<file path="config.mk">
export PLATFORM = ihp-sg13g2
export DESIGN_NAME = btn_press_classifier_flat
export DESIGN_NICKNAME = d
export VERILOG_FILES = /design/src/rtl/btn_press_classifier_pkg.sv /design/src/rtl/btn_press_classifier_if.sv /design/src/rtl/btn_press_classifier_edge_det.sv /design/src/rtl/btn_press_classifier.sv /design/src/flat_wrapper.sv
export SDC_FILE = /design/constraint.sdc
export NUM_CORES = 1
export LEC_CHECK = 0
export BUFFER_PORTS_ARGS = -buffer_cell sg13g2_buf_4
export CAP_MARGIN = 30
export CORE_MARGIN = 20
export CORE_UTILIZATION = 40
export CTS_BUF_LIST = sg13g2_buf_8
export DETAILED_ROUTE_END_ITERATION = 12
export GPL_TIMING_DRIVEN = 0
export SETUP_SLACK_MARGIN = 0.15
export SYNTH_ARGS = -nofsm -noshare
export SYNTH_HDL_FRONTEND = slang
export SYNTH_SLANG_ARGS = --single-unit
export TNS_END_PERCENT = 50
</file>
<file path="constraint.sdc">
create_clock -name clk_i -period 3.01 [get_ports clk_i]
set_clock_uncertainty 0.05 [all_clocks]
set_input_delay 0.301 -clock clk_i [delete_from_list [all_inputs] [get_ports clk_i]]
set_output_delay 0.301 -clock clk_i [all_outputs]
set_load 0.005 [all_outputs]
</file>
<file path="src/rtl/btn_press_classifier_pkg.sv">
// Shared types and helpers for the button press classifier.
package btn_evt_pkg;

    typedef enum logic [2:0] {
        IDLE,
        PRESS1,
        LONG_HOLD,
        WAIT_GAP,
        PRESS2
    } btn_state_t;

    // 64-bit math: CLOCK_FREQ * ms overflows 32 bits at realistic clock rates.
    function automatic longint unsigned ms_to_cycles(input longint unsigned freq_hz,
                                                     input longint unsigned ms);
        return freq_hz * ms / 64'd1000;
    endfunction

endpackage

</file>
<file path="src/rtl/btn_press_classifier_if.sv">
// Debounced level in, classified press events out.
interface btn_press_classifier_if;
    logic debounced_i;
    logic short_press_o;
    logic long_press_o;
    logic double_press_o;
    logic held_o;

    modport master (output debounced_i,
                    input  short_press_o, long_press_o, double_press_o, held_o);
    modport slave  (input  debounced_i,
                    output short_press_o, long_press_o, double_press_o, held_o);
endinterface

</file>
<file path="src/rtl/btn_press_classifier_edge_det.sv">
// Rising-edge detector; the history register resets high so a button
// held through reset must be released before it can register a press.
module btn_edge_det (
    input  logic clk_i,
    input  logic reset_ni,
    input  logic level_i,
    output logic rise_o
);
    logic d_q;

    always_ff @(posedge clk_i) begin
        if (!reset_ni) d_q <= 1'b1;
        else           d_q <= level_i;
    end

    assign rise_o = level_i & ~d_q;
endmodule

</file>
<file path="src/rtl/btn_press_classifier.sv">
// Classifies debounced button presses into short / long / double events
// with one-cycle registered pulses and a held level.
module btn_press_classifier
    import btn_evt_pkg::*;
#(
    parameter int unsigned CLOCK_FREQ    = 10_000_000,
    parameter int unsigned LONG_PRESS_MS = 1000,
    parameter int unsigned DOUBLE_GAP_MS = 300,
    parameter int unsigned WIDTH_COUNTER = 24
) (
    input  logic                   clk_i,
    input  logic                   reset_ni,
    btn_press_classifier_if.slave  btn
);
    localparam longint unsigned LONG_CYCLES = ms_to_cycles(CLOCK_FREQ, LONG_PRESS_MS);
    localparam longint unsigned GAP_CYCLES  = ms_to_cycles(CLOCK_FREQ, DOUBLE_GAP_MS);
    localparam longint unsigned CNT_LIMIT   = longint'(1) << WIDTH_COUNTER;
    localparam logic [WIDTH_COUNTER-1:0] LONG_LAST = WIDTH_COUNTER'(LONG_CYCLES - 1);
    localparam logic [WIDTH_COUNTER-1:0] GAP_LAST  = WIDTH_COUNTER'(GAP_CYCLES - 1);

    if (LONG_CYCLES < 2 || GAP_CYCLES < 1) begin : g_bad_cycles
        $error("btn_press_classifier: need LONG_CYCLES >= 2 and GAP_CYCLES >= 1");
    end
    if (LONG_CYCLES >= CNT_LIMIT || GAP_CYCLES >= CNT_LIMIT) begin : g_bad_width
        $error("btn_press_classifier: WIDTH_COUNTER too small for the cycle counts");
    end

    btn_state_t               state_q;
    logic [WIDTH_COUNTER-1:0] cnt_q;
    logic                     short_q, long_q, double_q, held_q;
    logic                     rise;

    btn_edge_det u_edge (
        .clk_i    (clk_i),
        .reset_ni (reset_ni),
        .level_i  (btn.debounced_i),
        .rise_o   (rise)
    );

    always_ff @(posedge clk_i) begin
        if (!reset_ni) begin
            state_q  <= IDLE;
            cnt_q    <= '0;
            short_q  <= 1'b0;
            long_q   <= 1'b0;
            double_q <= 1'b0;
            held_q   <= 1'b0;
        end else begin
            short_q  <= 1'b0;
            long_q   <= 1'b0;
            double_q <= 1'b0;
            case (state_q)
                IDLE: if (rise) begin
                    state_q <= PRESS1;
                    cnt_q   <= '0;
                    held_q  <= 1'b1;
                end
                PRESS1: begin
                    if (!btn.debounced_i) begin
                        state_q <= WAIT_GAP;
                        cnt_q   <= '0;
                        held_q  <= 1'b0;
                    end else if (cnt_q == LONG_LAST) begin
                        state_q <= LONG_HOLD;
                        cnt_q   <= '0;
                        long_q  <= 1'b1;
                    end else begin
                        cnt_q <= cnt_q + 1'b1;
                    end
                end
                LONG_HOLD: if (!btn.debounced_i) begin
                    state_q <= IDLE;
                    cnt_q   <= '0;
                    held_q  <= 1'b0;
                end
                // A second rise beats gap expiry on the same edge.
                WAIT_GAP: begin
                    if (rise) begin
                        state_q  <= PRESS2;
                        cnt_q    <= '0;
                        double_q <= 1'b1;
                        held_q   <= 1'b1;
                    end else if (cnt_q == GAP_LAST) begin
                        state_q <= IDLE;
                        cnt_q   <= '0;
                        short_q <= 1'b1;
                    end else begin
                        cnt_q <= cnt_q + 1'b1;
                    end
                end
                PRESS2: if (!btn.debounced_i) begin
                    state_q <= IDLE;
                    cnt_q   <= '0;
                    held_q  <= 1'b0;
                end
                default: begin
                    state_q <= IDLE;
                    cnt_q   <= '0;
                    held_q  <= 1'b0;
                end
            endcase
        end
    end

    assign btn.short_press_o  = short_q;
    assign btn.long_press_o   = long_q;
    assign btn.double_press_o = double_q;
    assign btn.held_o         = held_q;
endmodule

</file>
<file path="src/flat_wrapper.sv">
// flat-port wrapper written by rule: the top's interface ports become plain ports
module btn_press_classifier_flat import btn_evt_pkg::*;
#(
    parameter int unsigned CLOCK_FREQ    = 10_000_000,
    parameter int unsigned LONG_PRESS_MS = 1000,
    parameter int unsigned DOUBLE_GAP_MS = 300,
    parameter int unsigned WIDTH_COUNTER = 24
)
  (clk_i, reset_ni, btn_debounced_i, btn_short_press_o, btn_long_press_o, btn_double_press_o, btn_held_o);
  btn_press_classifier_if btn_i ();
  input  logic clk_i;
  input  logic reset_ni;
  input wire logic [$bits(btn_i.debounced_i)-1:0] btn_debounced_i;
  output wire logic [$bits(btn_i.short_press_o)-1:0] btn_short_press_o;
  output wire logic [$bits(btn_i.long_press_o)-1:0] btn_long_press_o;
  output wire logic [$bits(btn_i.double_press_o)-1:0] btn_double_press_o;
  output wire logic [$bits(btn_i.held_o)-1:0] btn_held_o;
  assign btn_i.debounced_i = btn_debounced_i;
  assign btn_short_press_o = btn_i.short_press_o;
  assign btn_long_press_o = btn_i.long_press_o;
  assign btn_double_press_o = btn_i.double_press_o;
  assign btn_held_o = btn_i.held_o;
  btn_press_classifier #(.CLOCK_FREQ(CLOCK_FREQ), .LONG_PRESS_MS(LONG_PRESS_MS), .DOUBLE_GAP_MS(DOUBLE_GAP_MS), .WIDTH_COUNTER(WIDTH_COUNTER)) u_core (.clk_i(clk_i), .reset_ni(reset_ni), .btn(btn_i));
endmodule
</file>
==> results of run 1 <==
cell families (layout without fill, tap and decap cells):
group,after synthesis,after routing,synth area share (%)
DFF,32,32,44.0
other,1,32,0.204
xor gates and xnor gates,4,4,1.63
muxes,1,1,0.509
and+or+nand+nor,97,97,27.1
buffers and inverters,29,54,7.43
AOI/OAI and AO/OA,63,63,19.1
power groups by stage:
stage               registers, uW  clock network [uW]  logic, uW
finish                        591                 337       98.8
global route                  592                 366        112
CTS                           591                 347       98.9
detailed placement            596                   0       98.6
global placement              596                   0       92.7
floorplan                     595                   0       70.7
state kept, by name, indices dropped and copies added (netlist names):
signal	cells
u_core.btn.double_press_o	1
u_core.btn.held_o	1
u_core.btn.long_press_o	1
u_core.btn.short_press_o	1
u_core.cnt_q	24
u_core.state_q	3
u_core.u_edge.d_q	1
cell usage after synthesis (all sizes together):
| library cell | number |
|---|---|
| a21o | 7 |
| a21oi | 16 |
| a221oi | 15 |
| a22oi | 2 |
| and2 | 5 |
| and3 | 2 |
| and4 | 1 |
| buf | 11 |
| dfrbpq | 32 |
| dlygate4sd2 | 1 |
| inv | 17 |
| mux2 | 1 |
| nand2 | 16 |
| nand2b | 9 |
| nand3 | 6 |
| nand3b | 8 |
| nand4 | 12 |
| nor2 | 11 |
| nor2b | 3 |
| nor3 | 3 |
| nor4 | 6 |
| o21ai | 23 |
| or2 | 5 |
| or3 | 8 |
| or4 | 2 |
| tiehi | 1 |
| xnor2 | 4 |
metal layers:
| metal | share of wire, % | vias to the layer above | track usage [%] | wire [um] |
|---|---|---|---|---|
| Metal5 | 0.016 | - | 0 | 1 |
| Metal1 | - | 937 | - | - |
| Metal4 | 3.8 | 2 | 0.0266 | 235 |
| Metal3 | 44 | 29 | 8.00 | 2770 |
| Metal2 | 52 | 792 | 13.9 | 3240 |
critical path, stage by stage, from the launching register on:
cell and delay, ps:
dfrbpq_1 210, nand4_1 300, nor4_1 230, nand4_1 320, a21oi_1 220, buf_8 120
buf_1 160, a221oi_1 130
worst paths after layout:
kind	cells past startpoint	slack, ps	to	start
setup / recovery	7	1120	u_core.cnt_q[15]$_SDFFE_PN0P_	u_core.cnt_q[4]$_SDFFE_PN0P_
hold / removal	3	270	u_core.btn.double_press_o$_SDFF_PN0_	reset_ni
setup reg to reg	7	1120	u_core.cnt_q[15]$_SDFFE_PN0P_	u_core.cnt_q[4]$_SDFFE_PN0P_
hold reg to reg	2	280	u_core.cnt_q[11]$_SDFFE_PN0P_	u_core.cnt_q[11]$_SDFFE_PN0P_
cells in the final DEF (no fill, tap or decap), drive strengths merged:
cell type    instances
dfrbpq              32
a221oi              15
nand2               16
and3                 2
nor4                 6
tiehi               32
nand2b               9
or3                  8
o21ai               23
nor2                11
mux2                 1
and2                 5
a21o                 7
or4                  2
nand4               12
buf                 36
inv                 17
and4                 1
dlygate4sd2          1
a22oi                2
nand3                6
a21oi               16
nor2b                3
nand3b               8
or2                  5
nor3                 3
xnor2                4
stage by stage:
step	area, um2	std cells	power (uW)
global route	4150	283	1070
detailed placement	3940	274	695
floorplan	3790	258	666
global placement	3860	263	688
finish	4150	283	1030
CTS	4150	283	1040
area by class of cell:
| class | instances | area [um2] | area share (%) |
|---|---|---|---|
| multi-input cells | 165 | 1720 | 41.5 |
| clock buffers | 9 | 212 | 5.11 |
| repair buffers | 16 | 152 | 3.67 |
| inverters | 17 | 94.3 | 2.27 |
| flip-flops and latches | 32 | 1570 | 37.7 |
| tie cells | 32 | 232 | 5.59 |
| plain buffers | 12 | 171 | 4.11 |
==> impl_metrics.env, run 1 <==
export IMPL_outcome="complete, no violations"
export IMPL_gr_total_overflow=0
export IMPL_antenna_found_initial=0
export IMPL_p_sw_uw=180
export IMPL_fp_dieW_um=134
export IMPL_hpwl_mm=4.63
export IMPL_clock_path_buffers=2
export IMPL_min_period_over_period_pct=62.7
export IMPL_p_comb_share_pct=9.6
export IMPL_htree_levels=3
export IMPL_cts_hold_buf=0
export IMPL_hold_path_class="in2reg"
export IMPL_startpoint_type="register"
export IMPL_p_int_uw=847
export IMPL_p_leak_uw=0.287
export IMPL_cts_tree="done"
export IMPL_drt_vias_per_instance=6.22
export IMPL_syn_avg_cell_area_um2=15.7
export IMPL_hold_viol=0
export IMPL_fmax_ghz=0.530
export IMPL_core_area_um2=8530
export IMPL_peakVddDrop_mv=1.75
export IMPL_place_ws_ps=1060
export IMPL_path_class="reg2reg"
export IMPL_tap_cells=0
export IMPL_die_h_um=134
export IMPL_numPortBuffers=5
export IMPL_gp_congestion=0.453
export IMPL_drc=0
export IMPL_fin_tns_setup_ps=0
export IMPL_grt_pass1_wl_mm=10.4
export IMPL_crit_path_end_kind="register"
export IMPL_clock_sinks=32
export IMPL_drive_gt1_share_pct=9.89
export IMPL_post_cts_setup_buffers=0
export IMPL_seq_power_share_pct=57.6
export IMPL_netlist_top_cells_area="dfrbpq_1, a221oi_1, o21ai_1"
export IMPL_ioPinCount=7
export IMPL_yosys_warnings=1
export IMPL_fill_cells=523
export IMPL_fin_crit_ps=1890
export IMPL_fin_nets=288
export IMPL_netlist_area_leader_share_pct=44.0
export IMPL_yosys_area_top_type="dfrbpq_1"
export IMPL_synth_cell_types=36
export IMPL_clkSlewWorstSetupHoldPaths_ps=30
export IMPL_syn_inst=227
export IMPL_worstMarginPinSlew_ps=299
export IMPL_grt_pass1_vias=1726
export IMPL_post_cts_resized=0
export IMPL_track_usage_pct=5.29
export IMPL_start_util_pct=41.8
export IMPL_worstPathRequired_ps=2990
export IMPL_syn_cell_area_um2=3560
export IMPL_drv_fanout=0
export IMPL_utilization_pct=48.7
export IMPL_n_antenna_cell=0
export IMPL_synth_seq_area_share_pct=44.0
export IMPL_dieArea_um2=18100
export IMPL_grt_max_degree=9
export IMPL_syn2layout_area_growth_pct=16.5
export IMPL_power_frac_clock_pct=32.8
export IMPL_setup_violations_final=0
export IMPL_drtPass1Iterations=4
export IMPL_arrival_ps=1870
export IMPL_avgRoutedWirePerCell_um=22.1
export IMPL_swShare_pct=17.5
export IMPL_numCtsBuffers=9
export IMPL_synth_seq_cells=32
export IMPL_power_density_nw_per_um2=247
export IMPL_num_rows=24
export IMPL_maxCapViolations=0
export IMPL_wirelength_mm=6.25
export IMPL_clk_latency_ps=170
export IMPL_holdWs_ps=275
export IMPL_root_buffer="buf_8"
export IMPL_vias=1760
export IMPL_report_final_slew_viol_count=0
export IMPL_rsz0062_at_grt="no"
export IMPL_drtIter0Drc=101
export IMPL_relSlewSlack_pct=88.1
export IMPL_crit_path_max_fanout=8
export IMPL_setup_ws_ps=1120
export IMPL_antenna_left=0
No activity file was read; power rests on OpenSTA's default activity.
==> run 2, diff against run 1 <==
clock period = 1.7 ns   (was 3.01 ns; I/O delays follow)
==> run 2 against run 1 <==
Compared with the run above:
- die area unchanged
- register-to-register slack worse by 930 ps
- first-iteration DRC count shrank 7.9%
- via count increased by 6.0%
- routed wire length increased by 6.0%
- cell count rose by 7.4%
- sequential power rose by 78%
- clock power grew 77%
- critical path depth did not move
- fmax rose by 25%
- sequential share of layout area fell by 2.3 points
- largest power group unchanged
- critical path type unchanged
==> impl_metrics.env, run 2 (synthesis gave the netlist of run 1 again) <==
export IMPL_hold_viol=0
export IMPL_clkSlewWorstSetupHoldPaths_ps=30
export IMPL_dr_wl_metal4_um=256
export IMPL_final_common_cell="tiehi"
export IMPL_fp_dieW_um=134
export IMPL_fill_cells=513
export IMPL_start_util_pct=41.8
export IMPL_report_final_slew_viol_count=0
export IMPL_num_rows=24
export IMPL_min_period_over_period_pct=88.8
export IMPL_startpoint_type="register"
export IMPL_antenna_left=0
export IMPL_dieArea_um2=18100
export IMPL_ioPinCount=7
export IMPL_grt_busiest_layer="Metal2"
export IMPL_worst_hold_path_endpoint="u_core.btn.double_press_o$_SDFF_PN0_"
export IMPL_core_area_um2=8530
export IMPL_largest_reg_flops=24
export IMPL_root_buffer="buf_8"
export IMPL_numCtsBuffers=9
export IMPL_r2r_start="u_core.cnt_q[8]$_SDFFE_PN0P_"
export IMPL_crit_path_max_fanout=8
export IMPL_htree_levels=3
export IMPL_reg2reg_slack_ps=190
export IMPL_vias=1866
export IMPL_fin_tns_setup_ps=0
export IMPL_rsz0062_at_grt="no"
export IMPL_dr_wl_metal3_mm=2.86
export IMPL_setup_violations_final=0
export IMPL_clock_path_buffers=2
export IMPL_use_metal2_pct=14.3
export IMPL_power_density_nw_per_um2=425
export IMPL_r2r_end="u_core.cnt_q[16]$_SDFFE_PN0P_"
export IMPL_track_usage_pct=5.38
export IMPL_numPortBuffers=5
export IMPL_wl_metal2_mm=3.51
export IMPL_drtIter0Drc=93
export IMPL_reg2reg_depth=7
export IMPL_gp_congestion=0.453
export IMPL_hpwl_mm=4.63
export IMPL_grt_pass1_vias=1745
export IMPL_drtPass1Iterations=4
export IMPL_worstMarginPinSlew_ps=317
export IMPL_use_metal4_pct=0.0266
export IMPL_cts_hold_buf=0
export IMPL_layout_cells_most_common_list="tiehi, dfrbpq_1, buf_1, o21ai_1, buf_8"
export IMPL_antenna_found_initial=0
export IMPL_drt_vias_per_instance=6.14
export IMPL_maxCapViolations=0
export IMPL_top_regs="u_core.cnt_q x24, u_core.state_q x3"
export IMPL_drv_fanout=0
export IMPL_n_antenna_cell=0
export IMPL_relSlewSlack_pct=87.4
export IMPL_clock_sinks=32
export IMPL_hold_path_startpoint="reset_ni"
export IMPL_die_h_um=134
export IMPL_wirelength_mm=6.62
export IMPL_fmax_ghz=0.662
export IMPL_outcome="complete, no violations"
export IMPL_arrival_ps=1490
export IMPL_hold_path_class="in2reg"
export IMPL_syn2layout_area_growth_pct=24.2
export IMPL_grt_pass1_wl_mm=10.6
export IMPL_utilization_pct=51.8
export IMPL_grt_use_metal3_pct=8.02
export IMPL_drc=0
export IMPL_min_path_cells=3
export IMPL_fin_crit_ps=1510
export IMPL_grt_max_degree=9
export IMPL_clk_latency_ps=170
export IMPL_holdWs_ps=140
export IMPL_worstPathRequired_ps=1680
export IMPL_top_register="u_core.cnt_q"
export IMPL_path_class="reg2reg"
export IMPL_p_leak_uw=0.273
export IMPL_avgRoutedWirePerCell_um=21.8
export IMPL_fin_nets=309
export IMPL_cts_tree="done"
export IMPL_peakVddDrop_mv=2.55
export IMPL_gr_total_overflow=0
export IMPL_tap_cells=0
export IMPL_crit_path_end_kind="register"
export IMPL_drive_gt1_share_pct=12.8
## run 2: cell types whose count changed in the layout (fill, tap and decap cells not counted), sizes merged
cell / delta
buf: +21
## run 2: cell type report
type | count | area [um2] | share of cell area [%]
multi-input combinational | 165 | 1740 | 39.4
sequential | 32 | 1570 | 35.5
timing repair buffer | 37 | 381 | 8.61
tie | 32 | 232 | 5.25
clock buffer | 9 | 212 | 4.80
buffer | 12 | 194 | 4.39
inverter | 17 | 94.3 | 2.13
## run 2: how the worst max path moves through the flow
stage / from / end / cells after the start
after floorplan: u_core.cnt_q[0]$_SDFFE_PN0P_ / u_core.cnt_q[19]$_SDFFE_PN0P_ / 6
after CTS: u_core.cnt_q[7]$_SDFFE_PN0P_ / u_core.cnt_q[16]$_SDFFE_PN0P_ / 7
after detailed placement: u_core.cnt_q[0]$_SDFFE_PN0P_ / u_core.cnt_q[7]$_SDFFE_PN0P_ / 7
final: u_core.cnt_q[8]$_SDFFE_PN0P_ / u_core.cnt_q[16]$_SDFFE_PN0P_ / 7
after global placement: u_core.cnt_q[0]$_SDFFE_PN0P_ / u_core.cnt_q[7]$_SDFFE_PN0P_ / 6
after global routing: u_core.cnt_q[8]$_SDFFE_PN0P_ / u_core.cnt_q[20]$_SDFFE_PN0P_ / 7
## run 2: layer usage
layer | up-vias | share of wire (%)
Metal2 | 840 | 53
Metal1 | 984 | -
Metal3 | 42 | 43
Metal5 | - | 0
Metal4 | 0 | 3.9
## run 2: timing repair
item,4_1_cts,5_1_grt
setup endpoints to repair,12,12
gates resized for setup,9,11
pin swaps,4,8
setup buffers,6,15
## run 2: worst max-delay path: stages (launching register included)
cell	delay (ps)
dfrbpq_1	230
nand4_1	230
or4_1	260
a21o_1	130
buf_8	80
buf_2	110
or3_1	140
a221oi_1	130
## run 2: metrics by stage
stage | cell area [um2] | worst slack, ps | cells | total power [uW]
after floorplan | 3790 | 386 | 258 | 1180
after global placement | 3860 | 45.7 | 263 | 1220
after detailed placement | 3940 | -168 | 274 | 1230
after CTS | 4240 | 151 | 289 | 1850
after global routing | 4430 | 134 | 304 | 1960
final | 4430 | 190 | 304 | 1880
## run 2: where the power goes
part / switching (uW) / internal (uW)
Clock: 209 / 387
Sequential: 7.94 / 1040
Combinational: 117 / 121
==> run 3, diff against run 2 <==
BUFFER_PORTS_ARGS = -buffer_cell sg13g2_buf_2   (was -buffer_cell sg13g2_buf_4)
==> run 3 against run 2 <==
Compared with the run above:
- critical endpoint is now u_core.cnt_q[20]$_SDFFE_PN0P_
- count of clock-buffer cells in the layout unchanged
- routed wire length decreased by 2.5%
- setup slack improved by 42 ps
- utilization decreased by 1.8 points
- register-to-register slack improved by 40 ps
- hold slack improved by 9.2 ps
==> impl_metrics.env, run 3 (synthesis gave the netlist of run 1 again) <==
export IMPL_cts_tree="done"
export IMPL_antenna_found_initial=0
export IMPL_worst_hold_path_endpoint="u_core.btn.double_press_o$_SDFF_PN0_"
export IMPL_clkSlewWorstSetupHoldPaths_ps=30
export IMPL_setup_violations_final=0
export IMPL_clock_sinks=32
export IMPL_grt_pass1_wl_mm=10.5
export IMPL_relSlewSlack_pct=88.4
export IMPL_drtIter0Drc=86
export IMPL_grt_max_degree=9
export IMPL_num_rows=24
export IMPL_track_usage_pct=5.28
export IMPL_n_antenna_cell=0
export IMPL_place_area_um2=3910
export IMPL_outcome="complete, no violations"
export IMPL_start_util_pct=41.8
export IMPL_numCtsBuffers=9
export IMPL_gp_congestion=0.453
export IMPL_numPortBuffers=5
export IMPL_worstMarginPinSlew_ps=291
export IMPL_syn2layout_area_growth_pct=20.0
export IMPL_r2r_end="u_core.cnt_q[20]$_SDFFE_PN0P_"
export IMPL_ioPinCount=7
export IMPL_path_class="reg2reg"
export IMPL_report_final_slew_viol_count=0
export IMPL_worstPathRequired_ps=1680
export IMPL_htree_levels=3
export IMPL_die_h_um=134
export IMPL_reg2reg_slack_ps=230
export IMPL_tap_cells=0
export IMPL_top_regs="u_core.cnt_q x24, u_core.state_q x3"
export IMPL_top_layer="Metal4"
export IMPL_hold_path_class="in2reg"
export IMPL_dr_wl_metal4_um=217
export IMPL_min_period_over_period_pct=86.4
export IMPL_peakVddDrop_mv=3.42
export IMPL_cts_hold_buf=0
export IMPL_r2r_start="u_core.cnt_q[3]$_SDFFE_PN0P_"
export IMPL_reg2reg_depth=7
export IMPL_clock_path_buffers=2
export IMPL_fin_crit_ps=1470
export IMPL_antenna_left=0
export IMPL_drive_gt1_share_pct=14.4
export IMPL_wl_metal2_mm=3.52
export IMPL_min_path_cells=3
export IMPL_largest_reg_flops=24
export IMPL_crit_path_max_fanout=8
export IMPL_fp_dieW_um=134
export IMPL_power_density_nw_per_um2=432
export IMPL_root_buffer="buf_8"
export IMPL_fin_nets=297
export IMPL_maxCapViolations=0
export IMPL_power_uw=1850
export IMPL_drv_fanout=0
export IMPL_drtPass1Iterations=4
export IMPL_drt_vias_per_instance=6.03
export IMPL_crit_path_end_kind="register"
export IMPL_wirelength_mm=6.45
export IMPL_layout_cells_most_common_list="tiehi, dfrbpq_1, o21ai_1, buf_1"
export IMPL_rsz0062_at_grt="yes"
export IMPL_top_register="u_core.cnt_q"
export IMPL_drc=0
export IMPL_final_common_cell="tiehi"
export IMPL_gr_total_overflow=0
export IMPL_startpoint_type="register"
export IMPL_clk_latency_ps=170
export IMPL_grt_pass1_vias=1730
export IMPL_p_leak_uw=0.280
export IMPL_core_area_um2=8530
export IMPL_fin_area_um2=4270
export IMPL_hold_path_startpoint="reset_ni"
export IMPL_arrival_ps=1450
export IMPL_hpwl_mm=4.76
export IMPL_vias=1761
export IMPL_hold_viol=0
export IMPL_dieArea_um2=18100
export IMPL_fmax_ghz=0.681
export IMPL_avgRoutedWirePerCell_um=22.1
export IMPL_dr_wl_metal3_mm=2.72
-- run 3: changes by cell type in the layout (fill, tap and decap cells not counted), sizes merged --
| cell | previous run | this run |
|---|---|---|
| buf | 57 | 45 |
-- run 3: power by group --
group,total (uW),switching [uW],internal [uW]
Combinational,206,109,96.7
Clock,591,204,387
Sequential,1050,8.63,1040
-- run 3: per-layer routing --
| layer | vias up | global-route usage [%] |
|---|---|---|
| Metal1 | 954 | - |
| Metal2 | 769 | 14.3 |
| Metal3 | 38 | 7.60 |
| Metal4 | 0 | 0.106 |
| Metal5 | - | 0 |
-- run 3: through the flow --
step / std cells / utilization [%] / setup slack [ps] / setup TNS [ps] / hold WS [ps]
detailed placement: 274 / 45.9 / -139 / -1000 / 275
floorplan: 258 / - / 386 / 0 / 238
finish: 292 / 50.1 / 232 / 0 / 150
global route: 292 / 50.1 / 146 / 0 / 169
CTS: 288 / 49.2 / 143 / 0 / 139
global placement: 263 / 44.9 / 43.6 / 0 / 267
-- run 3: repair_timing --
action | in CTS | in global routing
endpoints found under the hold margin | 0 | 0
pin swaps | 5 | 7
gates resized for setup | 8 | 12
setup buffers | 5 | 4
setup endpoints to repair | 11 | 11
-- run 3: layout make-up --
| type | count | area (um2) |
|---|---|---|
| fillers | 526 | 4260 |
| multi-input cells | 165 | 1740 |
| flip-flops and latches | 32 | 1580 |
| tie cells | 32 | 232 |
| repair buffers | 25 | 225 |
| clock buffers | 9 | 212 |
| plain buffers | 12 | 194 |
| inverters | 17 | 94.3 |
-- run 3: worst max path at each step --
| stage | depth (start not counted) | from | endpoint |
|---|---|---|---|
| 3_3_place_gp | 6 | u_core.cnt_q[0]$_SDFFE_PN0P_ | u_core.cnt_q[7]$_SDFFE_PN0P_ |
| 3_5_place_dp | 7 | u_core.cnt_q[0]$_SDFFE_PN0P_ | u_core.cnt_q[10]$_SDFFE_PN0P_ |
| 2_1_floorplan | 6 | u_core.cnt_q[0]$_SDFFE_PN0P_ | u_core.cnt_q[19]$_SDFFE_PN0P_ |
| 5_1_grt | 11 | u_core.state_q[2]$_SDFFE_PN0P_ | u_core.cnt_q[10]$_SDFFE_PN0P_ |
| 6_report | 7 | u_core.cnt_q[3]$_SDFFE_PN0P_ | u_core.cnt_q[20]$_SDFFE_PN0P_ |
| 4_1_cts | 11 | u_core.state_q[2]$_SDFFE_PN0P_ | u_core.cnt_q[10]$_SDFFE_PN0P_ |
-- run 3: critical path: stages (launching register included) --
cell	delay, ps
dfrbpq_2	210
nand4_1	200
or4_1	250
a21o_1	140
buf_8	80
buf_2	110
or3_1	150
a221oi_1	130
